**src/rtl/grant_monitor.sv**
```systemverilog
// grant_monitor: watches the three arbitration acknowledges, tracks the
// current owner of the shared resource, captures the owner's data word on
// acquisition, counts grants per client and flags mutual-exclusion or
// over-long-hold violations.
module grant_monitor #(
    parameter int WIDTH    = 8,
    parameter int CNT_W    = 8,
    parameter int MAX_HOLD = 16
) (
    input  logic                             clk,
    input  logic                             rst_n,
    input  logic                             ackA,
    input  logic                             ackB,
    input  logic                             ackC,
    input  logic [WIDTH-1:0]                 dataA,
    input  logic [WIDTH-1:0]                 dataB,
    input  logic [WIDTH-1:0]                 dataC,
    output logic [1:0]                       owner,
    output logic                             busy,
    output logic [WIDTH-1:0]                 data_out,
    output logic                             data_valid,
    output logic [CNT_W-1:0]                 cntA,
    output logic [CNT_W-1:0]                 cntB,
    output logic [CNT_W-1:0]                 cntC,
    output logic [$clog2(MAX_HOLD+1)-1:0]    hold,
    output logic                             timeout,
    output logic                             conflict
);

    localparam int            HW       = $clog2(MAX_HOLD + 1);
    localparam logic [HW-1:0] HOLD_MAX = HW'(MAX_HOLD);
    localparam logic [1:0]    NONE     = 2'd3;

    typedef enum logic [1:0] {
        FREE,
        OWNED,
        ERROR
    } state_t;

    state_t            state, state_nxt;
    logic [1:0]        n_ack;
    logic [1:0]        sel;
    logic [WIDTH-1:0]  sel_data;
    logic              owner_ack;
    logic              acquire;
    logic              go_error;

    logic [1:0]        owner_nxt;
    logic              busy_nxt;
    logic [WIDTH-1:0]  data_out_nxt;
    logic              data_valid_nxt;
    logic [CNT_W-1:0]  cnt_a_nxt, cnt_b_nxt, cnt_c_nxt;
    logic [HW-1:0]     hold_nxt;
    logic              timeout_nxt;
    logic              conflict_nxt;

    // Decode the acknowledges: how many are high, which single one, and
    // whether the current owner still holds its ack.
    always_comb begin
        n_ack = {1'b0, ackA} + {1'b0, ackB} + {1'b0, ackC};
        if (ackA)      sel = 2'd0;
        else if (ackB) sel = 2'd1;
        else           sel = 2'd2;
        case (sel)
            2'd0:    sel_data = dataA;
            2'd1:    sel_data = dataB;
            default: sel_data = dataC;
        endcase
        case (owner)
            2'd0:    owner_ack = ackA;
            2'd1:    owner_ack = ackB;
            2'd2:    owner_ack = ackC;
            default: owner_ack = 1'b0;
        endcase
    end

    // Next-state and next-output logic; acquisition and error actions are
    // shared between FREE and OWNED so a handover behaves like a fresh grant.
    always_comb begin
        state_nxt      = state;
        owner_nxt      = owner;
        data_out_nxt   = data_out;
        data_valid_nxt = 1'b0;
        cnt_a_nxt      = cntA;
        cnt_b_nxt      = cntB;
        cnt_c_nxt      = cntC;
        hold_nxt       = hold;
        timeout_nxt    = timeout;
        conflict_nxt   = conflict;
        acquire        = 1'b0;
        go_error       = 1'b0;

        case (state)
            FREE: begin
                if (n_ack == 2'd1)      acquire  = 1'b1;
                else if (n_ack >= 2'd2) go_error = 1'b1;
            end
            OWNED: begin
                if (owner_ack) begin
                    if (n_ack == 2'd1) begin
                        hold_nxt = (hold == HOLD_MAX) ? hold : hold + 1'b1;
                        if (hold_nxt == HOLD_MAX) timeout_nxt = 1'b1;
                    end else begin
                        go_error = 1'b1;
                    end
                end else if (n_ack == 2'd0) begin
                    state_nxt = FREE;
                    owner_nxt = NONE;
                    hold_nxt  = '0;
                end else if (n_ack == 2'd1) begin
                    acquire = 1'b1;
                end else begin
                    go_error = 1'b1;
                end
            end
            default: go_error = 1'b1;
        endcase

        if (acquire) begin
            state_nxt      = OWNED;
            owner_nxt      = sel;
            data_out_nxt   = sel_data;
            data_valid_nxt = 1'b1;
            hold_nxt       = HW'(1);
            case (sel)
                2'd0:    if (cntA != '1) cnt_a_nxt = cntA + 1'b1;
                2'd1:    if (cntB != '1) cnt_b_nxt = cntB + 1'b1;
                default: if (cntC != '1) cnt_c_nxt = cntC + 1'b1;
            endcase
        end

        if (go_error) begin
            state_nxt    = ERROR;
            owner_nxt    = NONE;
            hold_nxt     = '0;
            conflict_nxt = 1'b1;
        end

        busy_nxt = (owner_nxt != NONE);
    end

    // State and output registers with asynchronous active-low reset.
    always_ff @(posedge clk or negedge rst_n) begin
        if (!rst_n) begin
            state      <= FREE;
            owner      <= NONE;
            busy       <= 1'b0;
            data_out   <= '0;
            data_valid <= 1'b0;
            cntA       <= '0;
            cntB       <= '0;
            cntC       <= '0;
            hold       <= '0;
            timeout    <= 1'b0;
            conflict   <= 1'b0;
        end else begin
            state      <= state_nxt;
            owner      <= owner_nxt;
            busy       <= busy_nxt;
            data_out   <= data_out_nxt;
            data_valid <= data_valid_nxt;
            cntA       <= cnt_a_nxt;
            cntB       <= cnt_b_nxt;
            cntC       <= cnt_c_nxt;
            hold       <= hold_nxt;
            timeout    <= timeout_nxt;
            conflict   <= conflict_nxt;
        end
    end

endmodule
```
**config.mk**
```make
export PLATFORM = asap7
export DESIGN_NAME = grant_monitor
export DESIGN_NICKNAME = d
export VERILOG_FILES = /design/src/rtl/grant_monitor.sv
export SDC_FILE = /design/constraint.sdc
export NUM_CORES = 1
export LEC_CHECK = 0
export BUFFER_PORTS_ARGS = -buffer_cell BUFx2_ASAP7_75t_R
export CAP_MARGIN = 5
export CORE_ASPECT_RATIO = 1.75
export CORE_MARGIN = 0.75
export CORE_UTILIZATION = 50
export CORNER = WC
export CTS_BUF_LIST = BUFx4_ASAP7_75t_R BUFx8_ASAP7_75t_R
export DETAILED_ROUTE_END_ITERATION = 7
export GPL_ROUTABILITY_DRIVEN = 0
export GPL_TIMING_DRIVEN = 0
export PLACE_DENSITY = 0.79
export SYNTH_ARGS = -nofsm -noshare
export SYNTH_HDL_FRONTEND = slang
export SYNTH_SLANG_ARGS = --single-unit
```
**constraint.sdc**
```tcl
# times in ps, capacitances in fF
create_clock -name clk -period 370 [get_ports clk]
set_clock_uncertainty 15 [all_clocks]
set_input_delay 55.5 -clock clk [delete_from_list [all_inputs] [get_ports clk]]
set_output_delay 55.5 -clock clk [all_outputs]
set_load 1 [all_outputs]
```
Word level (Yosys, flattened, before mapping)
Index checks and enable logic that the tools add are counted.

storage, ports and cells
  flip-flop bits (word level) = 45
  output and inout bits = 43
  word-level logic and storage cells = 78

operators by class
  $add $sub $neg = 6
  magnitude comparators = 1
  equality and inequality tests = 13
  muxes and demuxes = 32
  bitwise logic cells = 1
  reduce and logical (&&, ||, !) cells = 14

operators with widths
  cell                                           number
  2-to-1 mux 5 bit                               7
  adder 8 x 1 -> 8 bit, second input constant    3
  2-to-1 mux 2 bit                               12
  != test 8 bit, second input constant           3
  case mux 8 bit (2 select lines)                1
  AND reduction 3 bit                            5
  == test 5 bit, second input constant           2
  2-to-1 mux 1 bit                               9
  == test 2 x 1 -> 1 bit, second input constant  4
  logical NOT 2 bit                              4
  nonzero test 3 bit                             2
  adder 5 x 1 -> 5 bit, second input constant    1
  != test 4 x 1 -> 1 bit, second input constant  1
  case mux 1 bit (2 select lines)                2
  AND reduction 4 bit                            1
  nonzero test 4 bit                             1
  != test 3 x 1 -> 1 bit, second input constant  1
  case mux 1 bit (3 select lines)                1
  adder 1 x 1 -> 2 bit                           1
  adder 2 x 1 -> 2 bit                           1
  == test 2 bit, second input constant           1
  >= comparator 2 bit, second input constant     1
  != test 2 bit, second input constant           1
  OR reduction 2 bit                             1
  inverter 1 bit                                 1

Longest topological paths before layout
Gate-level depths: netlist of the first run.

  word-level depth = 10
  mapped depth = 9
  depth with buffers taken out = 6

Worst setup path before layout of the first run
No wires, ideal clock.

  kind = register -> register
  start point = reg cntA[3]
  end point = reg cntA[5]
  arrival = 371.8 ps
  slack = -51.2 ps
  stages on the path, launching flop included = 6
  buffers on the path = 0
  clock period less this slack = 421.2 ps
  cell sequence = DFFASRHQNx1 > OR4x1 > OR3x1 > OR3x1 > AND5x1 > XNOR2x2

between the ends
  word-level cells in the longest chain between the ends = 2
  elaborated cells between the ends (all ways) = 3
  those cells by class = add/sub: 1; eq/ne: 1; reduce/logical: 1

ends and longest elaborated chain
  item                                                                          RTL line  RTL
  start: declaration                                                            22        output logic [CNT_W-1:0] cntA,
  start signal: assignment                                                      162       cntA <= cnt_a_nxt;
  parallel branches: the longest is 2 deep, another holds adder 8 x 1 -> 8 bit  n/a

Several ways; the timed one is not identified.
A chain may end at the register's enable or synchronous reset.

Worst setup path after layout of the first run
  start point = reg owner[1]
  end point = reg data_out[0]

between the ends
  word-level cells in the longest chain between the ends = 4
  elaborated cells between the ends (all ways) = 6
  those cells by class = eq/ne: 2; mux: 3; reduce/logical: 1

ends and longest elaborated chain
  item                                         RTL line  RTL
  start: declaration                           18        output logic [1:0] owner,
  start signal: assignment                     158       owner <= owner_nxt;
  == test 2 bit, or another cell as far along  69        case (owner)
  case mux 1 bit (3 select lines) (*)          69
  2-to-1 mux 1 bit (*)                         99        if (owner_ack) begin
  case mux 1 bit (2 select lines) (*)          93        case (state)
  end signal: assignment                       160       data_out <= data_out_nxt;
  end: declaration                             20        output logic [WIDTH-1:0] data_out,

Every way passes the cells marked *; elsewhere a longest branch is shown, timed or not.

==> results by group, run 1 <==
Cells and area
  • Final std cells w/o fill: 494
  • # nets final: 439
  • # diodes: 0
  • Fin util: 68.2%
  • Filler cell count: 431
  • FF/Latch Area: 17.1 sq um
  • Multi-input gate area: 16.6 sq um
  • Ratio of cells with drive above 1 in the final layout: 38.8%
  • P&R area growth vs syn: 34.8%

Worst setup path
  • Max FO, Critical Path: 10
  • Critical path data required time: 408 ps
  • CP bufs+invs: 2
  • CP peak stage delay: 116 ps
  • Crit path cell chain: NAND2x1 -> OA211x2 -> OAI21x1 -> INVx2 -> BUFx3 -> OA211x2 -> AOI21x1
  • Startpoint types: register
  • Crit-path slowest cell: DFFASRHQNx1
  • CP endpoint kind: register
  • Most Frequent Cell on Critical Path: OA211x2
  • Worst path top cell family by delay: compound AO/OA/AOI/OAI gates
  • Worst Path Arrival: 466 ps
  • Critical path class: register to register

Floorplan
  • Io pins: 72
  • Chip width: 8.02 microns
  • Initial Util: 50.6%
  • Die Height: 12.9 microns
  • Rows: 42
  • Core footprint: 73.5 sq um
  • DIE AREA: 104 sq um

Detailed routing
  • Vias: 2924
  • Vias per inst: 5.92
  • Routed length per instance: 1.51 microns
  • Iter 0 DRT Violations: 51
  • Final wirelength: 748 microns
  • 1st-pass router iterations: 4
  • Antenna viol nets, final: 0
  • DRC Markers: 0

Job
  • Maxcap violations: 0

Timing
  • Final Hold Violating Endpoints: 0
  • Worst setup margin: -57.2 ps
  • Tcrit/Tclk final: 115%
  • Max-slew violations: 0
  • Max frequency: 2340 MHz
  • Unrepaired setup endpoints after global routing: true
  • Worst Tran Pin Value: 126 ps
  • Slew headroom: 60.7%
  • Final setup violation count: 41
  • WHS: 11.6 ps
  • Fin crit period: 427 ps

Yosys
  • Netlist cell types: 30
  • Yosys warnings: 1
  • Post-Synthesis Cell Area: 37.2 sq um
  • Main synth FF type: DFFASRHQNx1
  • Most numerous cell in the Yosys netlist: INVx1
  • Synthesis-stage register bit count: 45
  • Register area share after synthesis: 45.9%
  • Top cells by count, synth: INVx1, DFFASRHQNx1, XNOR2x2, NAND2x1, AND4x1
  • Synth area leader: DFFASRHQNx1
  • Top post-synthesis cells by area: DFFASRHQNx1, XNOR2x2, INVx1
  • Ys async rst share: 100%
  • Area fraction of the dominant cell type after synthesis: 45.9%
  • Syn Area/Cell: 0.140 sq um
  • Mapped Cells: 266

Power and ir drop
  • Sw Share: 28.6%
  • Internal: 150 uW
  • Psw: 60.5 uW
  • Pwr/cell area: 4210 mW/mm^2
  • Worst VDD drop: 1530 uV
  • Standby leakage power: 564 nW
  • Sequential power share: 48.8%
  • Comb pwr share: 21.5%
  • Clock share of power: 29.7%

Clock network
  • Num CTS Buffers: 5
  • CTS tree: done
  • Clk buf depth: 2
  • Worst-Skew Late Latency: 81 ps
  • CTS Sinks: 45
  • H-tree Lvls: 2
  • Worst-path clk slew: 35 ps
  • Root Driver: BUFx4

Outcome
  • Failing checks: negative setup slack
  • Status: finished with violations

Global routing
  • Grt ovf: 0
  • First-pass GRT wire length: 1.22 mm
  • Largest net degree at the start of global routing: 46
  • Vias in the first global route: 2840
  • Total GRT Usage: 9.17%

Placement
  • Dpl cells: 463
  • DP HPWL: 564 microns
  • Port Buffers: 69

Hold path
  • Hold WC Path Type: input pin to register
==> through the flow <==
stage	power [mW]	area, sq um	setup TNS [ps]	setup WS [ps]
finish	0.211	50.1	-1758	-57.2
floorplan	0.132	39.4	-925	-40.7
detailed placement	0.148	46.8	-1826	-64.7
global route	0.219	50.1	-2262	-70.4
global placement	0.148	46.8	-1725	-62.9
CTS	0.211	49.2	-1759	-58.6
==> cells by family after synthesis <==
logic type                count (synthesis)  synth area share, %
AOI/OAI and AO/OA                        51                 15.5
xor gates and xnor gates                 18                 7.80
buffers and inverters                    72                 10.3
DFF                                      45                 45.9
other                                     1                0.118
and+or+nand+nor                          79                 20.4
==> placed cells by master, fill, tap and decap left out, drive strengths merged <==
cell         n
BUF        112
INV         60
DFFASRHQN   45
TIEHI       45
XNOR2       18
NAND2       15
AND4        13
AO21        12
AOI21       11
OA211        9
NOR2         9
OR4          8
OR3          7
OA21         7
AND3         7
AND2         7
AND5         6
OAI21        4
OR5          4
OR2          2
AOI211       2
AO221        2
AO22         2
NAND3        1
AO32         1
AO222        1
==> area by class of cell <==
cell class,count,share of cell area [%]
Tap cell,84,4.89
Timing Repair Buffer,94,14.9
Multi-Input combinational cell,148,33.1
Clock buffer,7,1.57
Sequential cell,45,34.0
Tie cell,45,3.93
Inverter,60,5.26
Buffer,11,2.30
==> power by group through the flow <==
stage / clock network [mW] / logic, mW / registers (mW)
after floorplan: 0 / 0.0268 / 0.105
after global placement: 0 / 0.0417 / 0.106
after detailed placement: 0 / 0.0420 / 0.106
after CTS: 0.0636 / 0.0439 / 0.103
after global routing: 0.0670 / 0.0482 / 0.104
final: 0.0627 / 0.0455 / 0.103
==> worst paths after layout <==
kind | startpoint | endpoint | slack [ps] | cells past startpoint
max in group asynchronous | rst_n | cntB[3] | 243 | 5
max | owner[1] | data_out[0] | -57 | 7
min in group asynchronous | rst_n | data_out[4] | 24 | 4
max reg2reg | owner[1] | data_out[0] | -57 | 7
min | dataA[7] | data_out[7] | 12 | 4
min reg2reg | data_out[4] | data_out[4] | 68 | 1
==> routing by layer <==
layer  vias to the layer above  GRT usage, %  wire length (microns)
M6                           2             0                      0
M4                          52          2.43                     58
M2                        1570          16.1                    222
M5                           2          3.96                     45
M3                         174          21.9                    422
M1                        1124             -                      -
M7                           -             0                      0
==> sequential cells by signal, summed over array words and instances (netlist names) <==
signal,flops
cntA,8
cntB,8
cntC,8
state,2
conflict,1
hold,5
data_valid,1
timeout,1
busy,1
data_out,8
owner,2
==> tightest hold or removal path, delay by kind of cell <==
kind,cells,cell delay [ps]
AO/OA/AOI/OAI,2,44
buffers and inverters,1,23
AND/OR/NAND/NOR,1,12
==> what timing repair did <==
action	CTS	global route
cloned	0	0
pin swaps	4	5
hold buffers	0	3
gates resized for setup	6	3
endpoints found under the hold margin	0	11
setup endpoints to repair	40	43
setup buffers	16	4
(Power assumes the default switching activity.)
==> inputs of run 2 (changes only) <==
CORE_UTILIZATION = 49   (was 50)
CTS_BUF_LIST = default   (was BUFx4_ASAP7_75t_R BUFx8_ASAP7_75t_R)
PLACE_DENSITY = 0.78   (was 0.79)
==> results by group, run 2 (same netlist as run 1, synthesis figures left out) <==
Detailed routing
  • M2 WL: 230 microns (was 222 microns)
  • Final wirelength: 768 microns (was 748 microns)
  • 1st-pass router iterations: 4 (unchanged)
  • DRC Markers: 0 (unchanged)
  • Vias per inst: 5.90 (was 5.92)
  • Antenna viol nets, final: 0 (unchanged)
  • Iter 0 DRT Violations: 10 (was 51)
  • M4 wire len: 59 microns (was 58 microns)
  • Routed length per instance: 1.55 microns (was 1.51 microns)
  • Vias: 2916 (was 2924)
  • M3 WL: 428 microns (was 422 microns)

Cells and area
  • Commonest non-fill, non-tap cell in the layout: BUFx2 (unchanged)
  • # nets final: 438 (was 439)
  • # diodes: 0 (unchanged)
  • Ratio of cells with drive above 1 in the final layout: 38.5% (was 38.8%)
  • Filler cell count: 442 (was 431)
  • P&R area growth vs syn: 34.5% (was 34.8%)
  • Most frequent cells in the layout: BUFx2, INVx1, DFFASRHQNx1, TIEHIx1, XNOR2x2 (unchanged)

Clock network
  • Worst-Skew Late Latency: 84 ps (was 81 ps)
  • Worst-path clk slew: 40 ps (was 35 ps)
  • Num CTS Buffers: 5 (unchanged)
  • Root Driver: BUFx4 (unchanged)
  • H-tree Lvls: 2 (unchanged)
  • CTS tree: done (unchanged)
  • CTS Sinks: 45 (unchanged)
  • Clk buf depth: 2 (unchanged)

Placement
  • Port Buffers: 69 (unchanged)
  • DP HPWL: 589 microns (was 564 microns)
  • Pre-CTS setup slack: -67.3 ps (was -64.7 ps)

Worst setup path
  • Max FO, Critical Path: 10 (unchanged)
  • Setup crit start: owner[1] (unchanged)
  • Critical path data required time: 407 ps (was 408 ps)
  • CP endpoint kind: register (unchanged)
  • Worst Path Arrival: 477 ps (was 466 ps)
  • Startpoint types: register (unchanged)
  • Reg-to-Reg Start: owner[1] (unchanged)
  • Critical path class: register to register (unchanged)

Timing
  • Max frequency: 2270 MHz (was 2340 MHz)
  • Worst setup margin: -70.2 ps (was -57.2 ps)
  • Post-Route Setup TNS: -2202 ps (was -1758 ps)
  • Final Hold Violating Endpoints: 0 (unchanged)
  • Fin crit period: 440 ps (was 427 ps)
  • Max-slew violations: 0 (unchanged)
  • WHS: 7.85 ps (was 11.6 ps)
  • Unrepaired setup endpoints after global routing: true (unchanged)
  • Slew headroom: 59.3% (was 60.7%)
  • Tcrit/Tclk final: 119% (was 115%)
  • Final setup violation count: 41 (unchanged)
  • Worst Tran Pin Value: 130 ps (was 126 ps)

Global routing
  • First-pass GRT wire length: 1.21 mm (was 1.22 mm)
  • Vias in the first global route: 2725 (was 2840)
  • Largest net degree at the start of global routing: 46 (unchanged)
  • Total GRT Usage: 9.05% (was 9.17%)
  • Grt ovf: 0 (unchanged)

Power and ir drop
  • Worst VDD drop: 1740 uV (was 1530 uV)
  • Comb pwr share: 21.0% (was 21.5%)
  • Standby leakage power: 561 nW (was 564 nW)
  • Internal: 150 uW (about the same)
  • Clock share of power: 31.1% (was 29.7%)
  • Psw: 65.3 uW (was 60.5 uW)
  • Sw Share: 30.3% (was 28.6%)
  • Pwr/cell area: 4310 mW/mm^2 (was 4210 mW/mm^2)
  • Sequential power share: 47.9% (was 48.8%)
  • Total power: 215 uW (was 211 uW)

Hold path
  • Startpoint of the worst hold path: dataA[4] (was dataA[7])
  • Hold WC Path Type: input pin to register (unchanged)

Floorplan
  • Io pins: 72 (unchanged)
  • Core footprint: 74.1 sq um (was 73.5 sq um)
  • Rows: 42 (unchanged)
  • Initial Util: 50.2% (was 50.6%)
  • Chip width: 8.09 microns (was 8.02 microns)
  • DIE AREA: 105 sq um (was 104 sq um)
  • Die Height: 13.0 microns (was 12.9 microns)

Outcome
  • Status: finished with violations (unchanged)
  • Failing checks: negative setup slack (unchanged)

Job
  • Maxcap violations: 0 (unchanged)
[run 2: cell types whose count changed in the layout (fill, tap and decap cells not counted), moves of 2 or more]
cell	before	now
BUFx2	88	85
BUFx3	7	10
BUFx10	0	2
BUFx12	2	0
INVx3	0	2
[run 2: what timing repair did]
action / in CTS / in global routing
setup buffers: 11 / 7
gates resized for setup: 9 / 0
hold endpoints to repair: 0 / 12
endpoints found under the setup margin: 41 / 41
pin swaps: 2 / 5
hold buffers: 0 / 3
[run 2: final cells by class]
type,instances,area [sq um],area share [%]
Sequential cell,45,17.1,34.1
Tap cell,84,2.45,4.90
Timing Repair Buffer,92,7.28,14.5
Buffer,12,1.28,2.56
Tie cell,45,1.97,3.93
Inverter,60,2.64,5.28
Clock inverter,2,0.146,0.291
Clock buffer,6,0.714,1.43
Multi-Input combinational cell,148,16.5,33.0
[run 2: path summary, 6_finish.rpt]
kind | end | slack [ps] | cells after the start
worst max register to register | cntC[5] | -70 | 7
worst max-delay path | cntC[5] | -70 | 7
min in group asynchronous | data_out[0] | 19 | 4
worst min-delay path | data_out[4] | 8 | 4
max in group asynchronous | owner[0] | 239 | 5
worst min register to register | conflict | 68 | 1
[run 2: per-layer routing]
layer | track usage [%] | part of all wire, %
M2 | 16.2 | 30
M3 | 21.0 | 56
M4 | 2.22 | 7.7
M5 | 4.37 | 6.4
M6 | 0 | 0
M7 | 0 | 0
[run 2: worst max-delay path, cell delays in order (launching register included)]
cell	delay, ps
DFFASRHQNx1	125
NAND2x1	25
OA211x2	62
OAI21x1	32
INVx2	23
BUFx6f	35
OA211x2	66
AOI21x1	24
[run 2: power by group through the flow]
| stage | combinational (mW) | sequential, mW | clock [mW] |
|---|---|---|---|
| 2_1_floorplan | 0.0268 | 0.105 | 0 |
| 3_3_place_gp | 0.0418 | 0.106 | 0 |
| 3_5_place_dp | 0.0423 | 0.106 | 0 |
| 4_1_cts | 0.0434 | 0.103 | 0.0678 |
| 5_1_grt | 0.0479 | 0.104 | 0.0713 |
| 6_report | 0.0453 | 0.103 | 0.0670 |
[run 2: through the flow]
| stage | instances | area, sq um | util [%] |
|---|---|---|---|
| 2_1_floorplan | 310 | 39.4 | - |
| 3_3_place_gp | 463 | 46.8 | 63.2 |
| 3_5_place_dp | 463 | 46.8 | 63.2 |
| 4_1_cts | 482 | 48.8 | 65.9 |
| 5_1_grt | 494 | 50.0 | 67.5 |
| 6_report | 494 | 50.0 | 67.5 |
==> inputs of run 3 (changes only) <==
CORE_MARGIN = default   (was 0.75)
SKIP_LAST_GASP = 1   (was default)
==> results by group, run 3 (same netlist as run 1, synthesis figures left out) <==
Clock network
  • Clk buf depth: 2 (unchanged)
  • CTS tree: done (unchanged)
  • Worst-path clk slew: 37 ps (was 40 ps)
  • H-tree Lvls: 2 (unchanged)
  • Num CTS Buffers: 5 (unchanged)
  • CTS Sinks: 45 (unchanged)
  • Root Driver: BUFx4 (unchanged)
  • Worst-Skew Late Latency: 82 ps (was 84 ps)

Outcome
  • Status: finished with violations (unchanged)
  • Failing checks: negative setup slack (unchanged)

Placement
  • Port Buffers: 69 (unchanged)
  • DP HPWL: 598 microns (was 589 microns)
  • Pre-CTS setup slack: -68.3 ps (was -67.3 ps)

Worst setup path
  • Startpoint types: register (unchanged)
  • Critical path data required time: 409 ps (was 407 ps)
  • Max FO, Critical Path: 10 (unchanged)
  • Most Frequent Cell on Critical Path: OA211x2 (unchanged)
  • CP bufs+invs: 2 (unchanged)
  • CP endpoint kind: register (unchanged)
  • Critical path class: register to register (unchanged)
  • CP Depth: 7 (unchanged)
  • Worst path top cell family by delay: compound AO/OA/AOI/OAI gates (unchanged)
  • Worst Path Arrival: 472 ps (was 477 ps)
  • Worst-case reg-to-reg path depth: 7 (unchanged)
  • Crit path cell chain: NAND2x1 -> OA211x2 -> OAI21x1 -> INVx2 -> BUFx3 -> OA211x2 -> AOI21x1 (was NAND2x1 -> OA211x2 -> OAI21x1 -> INVx2 -> BUFx6f -> OA211x2 -> AOI21x1)
  • CP peak stage delay: 115 ps (was 125 ps)
  • Crit-path slowest cell: DFFASRHQNx1 (unchanged)

Detailed routing
  • Vias per inst: 5.90 (about the same)
  • 1st-pass router iterations: 4 (unchanged)
  • Final wirelength: 805 microns (was 768 microns)
  • Vias: 2944 (was 2916)
  • Antenna viol nets, final: 0 (unchanged)
  • DRC Markers: 0 (unchanged)
  • Routed length per instance: 1.61 microns (was 1.55 microns)
  • Iter 0 DRT Violations: 47 (was 10)

Timing
  • Tcrit/Tclk final: 117% (was 119%)
  • Final Hold Violating Endpoints: 0 (unchanged)
  • Final setup violation count: 41 (unchanged)
  • Fin crit period: 433 ps (was 440 ps)
  • Max-slew violations: 0 (unchanged)
  • Worst Tran Pin Value: 126 ps (was 130 ps)
  • Slew headroom: 60.6% (was 59.3%)
  • Worst setup margin: -63.4 ps (was -70.2 ps)
  • Unrepaired setup endpoints after global routing: true (unchanged)
  • Max frequency: 2310 MHz (was 2270 MHz)

Cells and area
  • Fin util: 68.8% (was 67.5%)
  • # diodes: 0 (unchanged)
  • P&R area growth vs syn: 37.0% (was 34.5%)
  • Ratio of cells with drive above 1 in the final layout: 40.5% (was 38.5%)
  • Commonest non-fill, non-tap cell in the layout: BUFx2 (unchanged)
  • Filler cell count: 410 (was 442)
  • Most frequent cells in the layout: BUFx2, INVx1, DFFASRHQNx1, TIEHIx1, XNOR2x2 (unchanged)
  • # nets final: 444 (was 438)
  • Multi-input gate area: 17.1 sq um (was 16.5 sq um)
  • FF/Latch Area: 17.1 sq um (unchanged)

Power and ir drop
  • Sequential power share: 48.5% (was 47.9%)
  • Internal: 149 uW (was 150 uW)
  • Sw Share: 29.4% (was 30.3%)
  • Comb pwr share: 22.0% (was 21.0%)
  • Clock share of power: 29.4% (was 31.1%)
  • Pwr/cell area: 4160 mW/mm^2 (was 4310 mW/mm^2)
  • Standby leakage power: 582 nW (was 561 nW)
  • Worst VDD drop: 1540 uV (was 1740 uV)
  • Psw: 62.3 uW (was 65.3 uW)
  • Total power: 212 uW (was 215 uW)

Hold path
  • Hold WC Path Type: input pin to asynchronous set/reset pin (was input pin to register)

Global routing
  • Grt ovf: 0 (unchanged)
  • Total GRT Usage: 8.50% (was 9.05%)
  • First-pass GRT wire length: 1.26 mm (was 1.21 mm)
  • Vias in the first global route: 2769 (was 2725)
  • Largest net degree at the start of global routing: 46 (unchanged)

Floorplan
  • Io pins: 72 (unchanged)
  • Initial Util: 50.2% (unchanged)
  • Chip width: 8.59 microns (was 8.09 microns)
  • Die Height: 13.5 microns (was 13.0 microns)
  • Core footprint: 74.1 sq um (unchanged)
  • DIE AREA: 116 sq um (was 105 sq um)
  • Rows: 42 (unchanged)

Job
  • Maxcap violations: 0 (unchanged)
## run 3: cell count changes in the layout (fill, tap and decap cells not counted), sizes merged
cell / before / now
INV: 62 / 60
BUF: 110 / 117
## run 3: power by group through the flow
| stage | clock network (mW) | registers (mW) | logic [mW] |
|---|---|---|---|
| final | 0.0624 | 0.103 | 0.0467 |
| after floorplan | 0 | 0.105 | 0.0268 |
| after global placement | 0 | 0.106 | 0.0419 |
| after CTS | 0.0631 | 0.103 | 0.0453 |
| after global routing | 0.0657 | 0.103 | 0.0493 |
| after detailed placement | 0 | 0.106 | 0.0423 |
## run 3: path summary, 6_finish.rpt
| path | startpoint | endpoint | slack, ps |
|---|---|---|---|
| max reg2reg | owner[1] | data_out[0] | -63 |
| min | rst_n | owner[0] | 6 |
| min reg2reg | conflict | conflict | 67 |
| max in group asynchronous | rst_n | data_out[4] | 287 |
| min in group clk | dataA[6] | data_out[6] | 11 |
| max | owner[1] | data_out[0] | -63 |
## run 3: worst min-delay path, cell delays in order
cell and delay, ps:
BUFx2 19, BUFx2 32, BUFx10 39
## run 3: cell type report
cell class / instances / share of cell area (%)
Buffer: 12 / 2.60
Clock buffer: 7 / 1.49
Inverter: 60 / 5.18
Multi-Input combinational cell: 148 / 33.5
Sequential cell: 45 / 33.5
Tap cell: 84 / 4.81
Tie cell: 45 / 3.86
Timing Repair Buffer: 98 / 15.1
## run 3: stage by stage
stage | setup TNS, ps | hold WS, ps | area [sq um] | instances
4_1_cts | -1622 | 9.14 | 49.6 | 490
5_1_grt | -2260 | 6.49 | 51.0 | 499
6_report | -1824 | 6.28 | 51.0 | 499
3_5_place_dp | -1929 | 67.1 | 46.8 | 463
3_3_place_gp | -1713 | 67.3 | 46.8 | 463
2_1_floorplan | -925 | -2.34 | 39.4 | 310
## run 3: routing by layer
metal,up-vias,routed length [microns],GRT usage (%),share of wire (%)
M2,1602,236,15.0,29
M7,-,0,0,0
M4,56,54,2.09,6.7
M6,0,0,0,0
M3,152,462,20.0,57
M5,0,53,4.08,6.6
M1,1134,-,-,-
## run 3: timing repair
item / in CTS / in global routing
pin swaps: 5 / 6
hold buffers: 0 / 2
setup endpoints to repair: 41 / 40
cloned: 1 / 0
setup buffers: 19 / 6
gates resized for setup: 9 / 7
endpoints found under the hold margin: 0 / 13
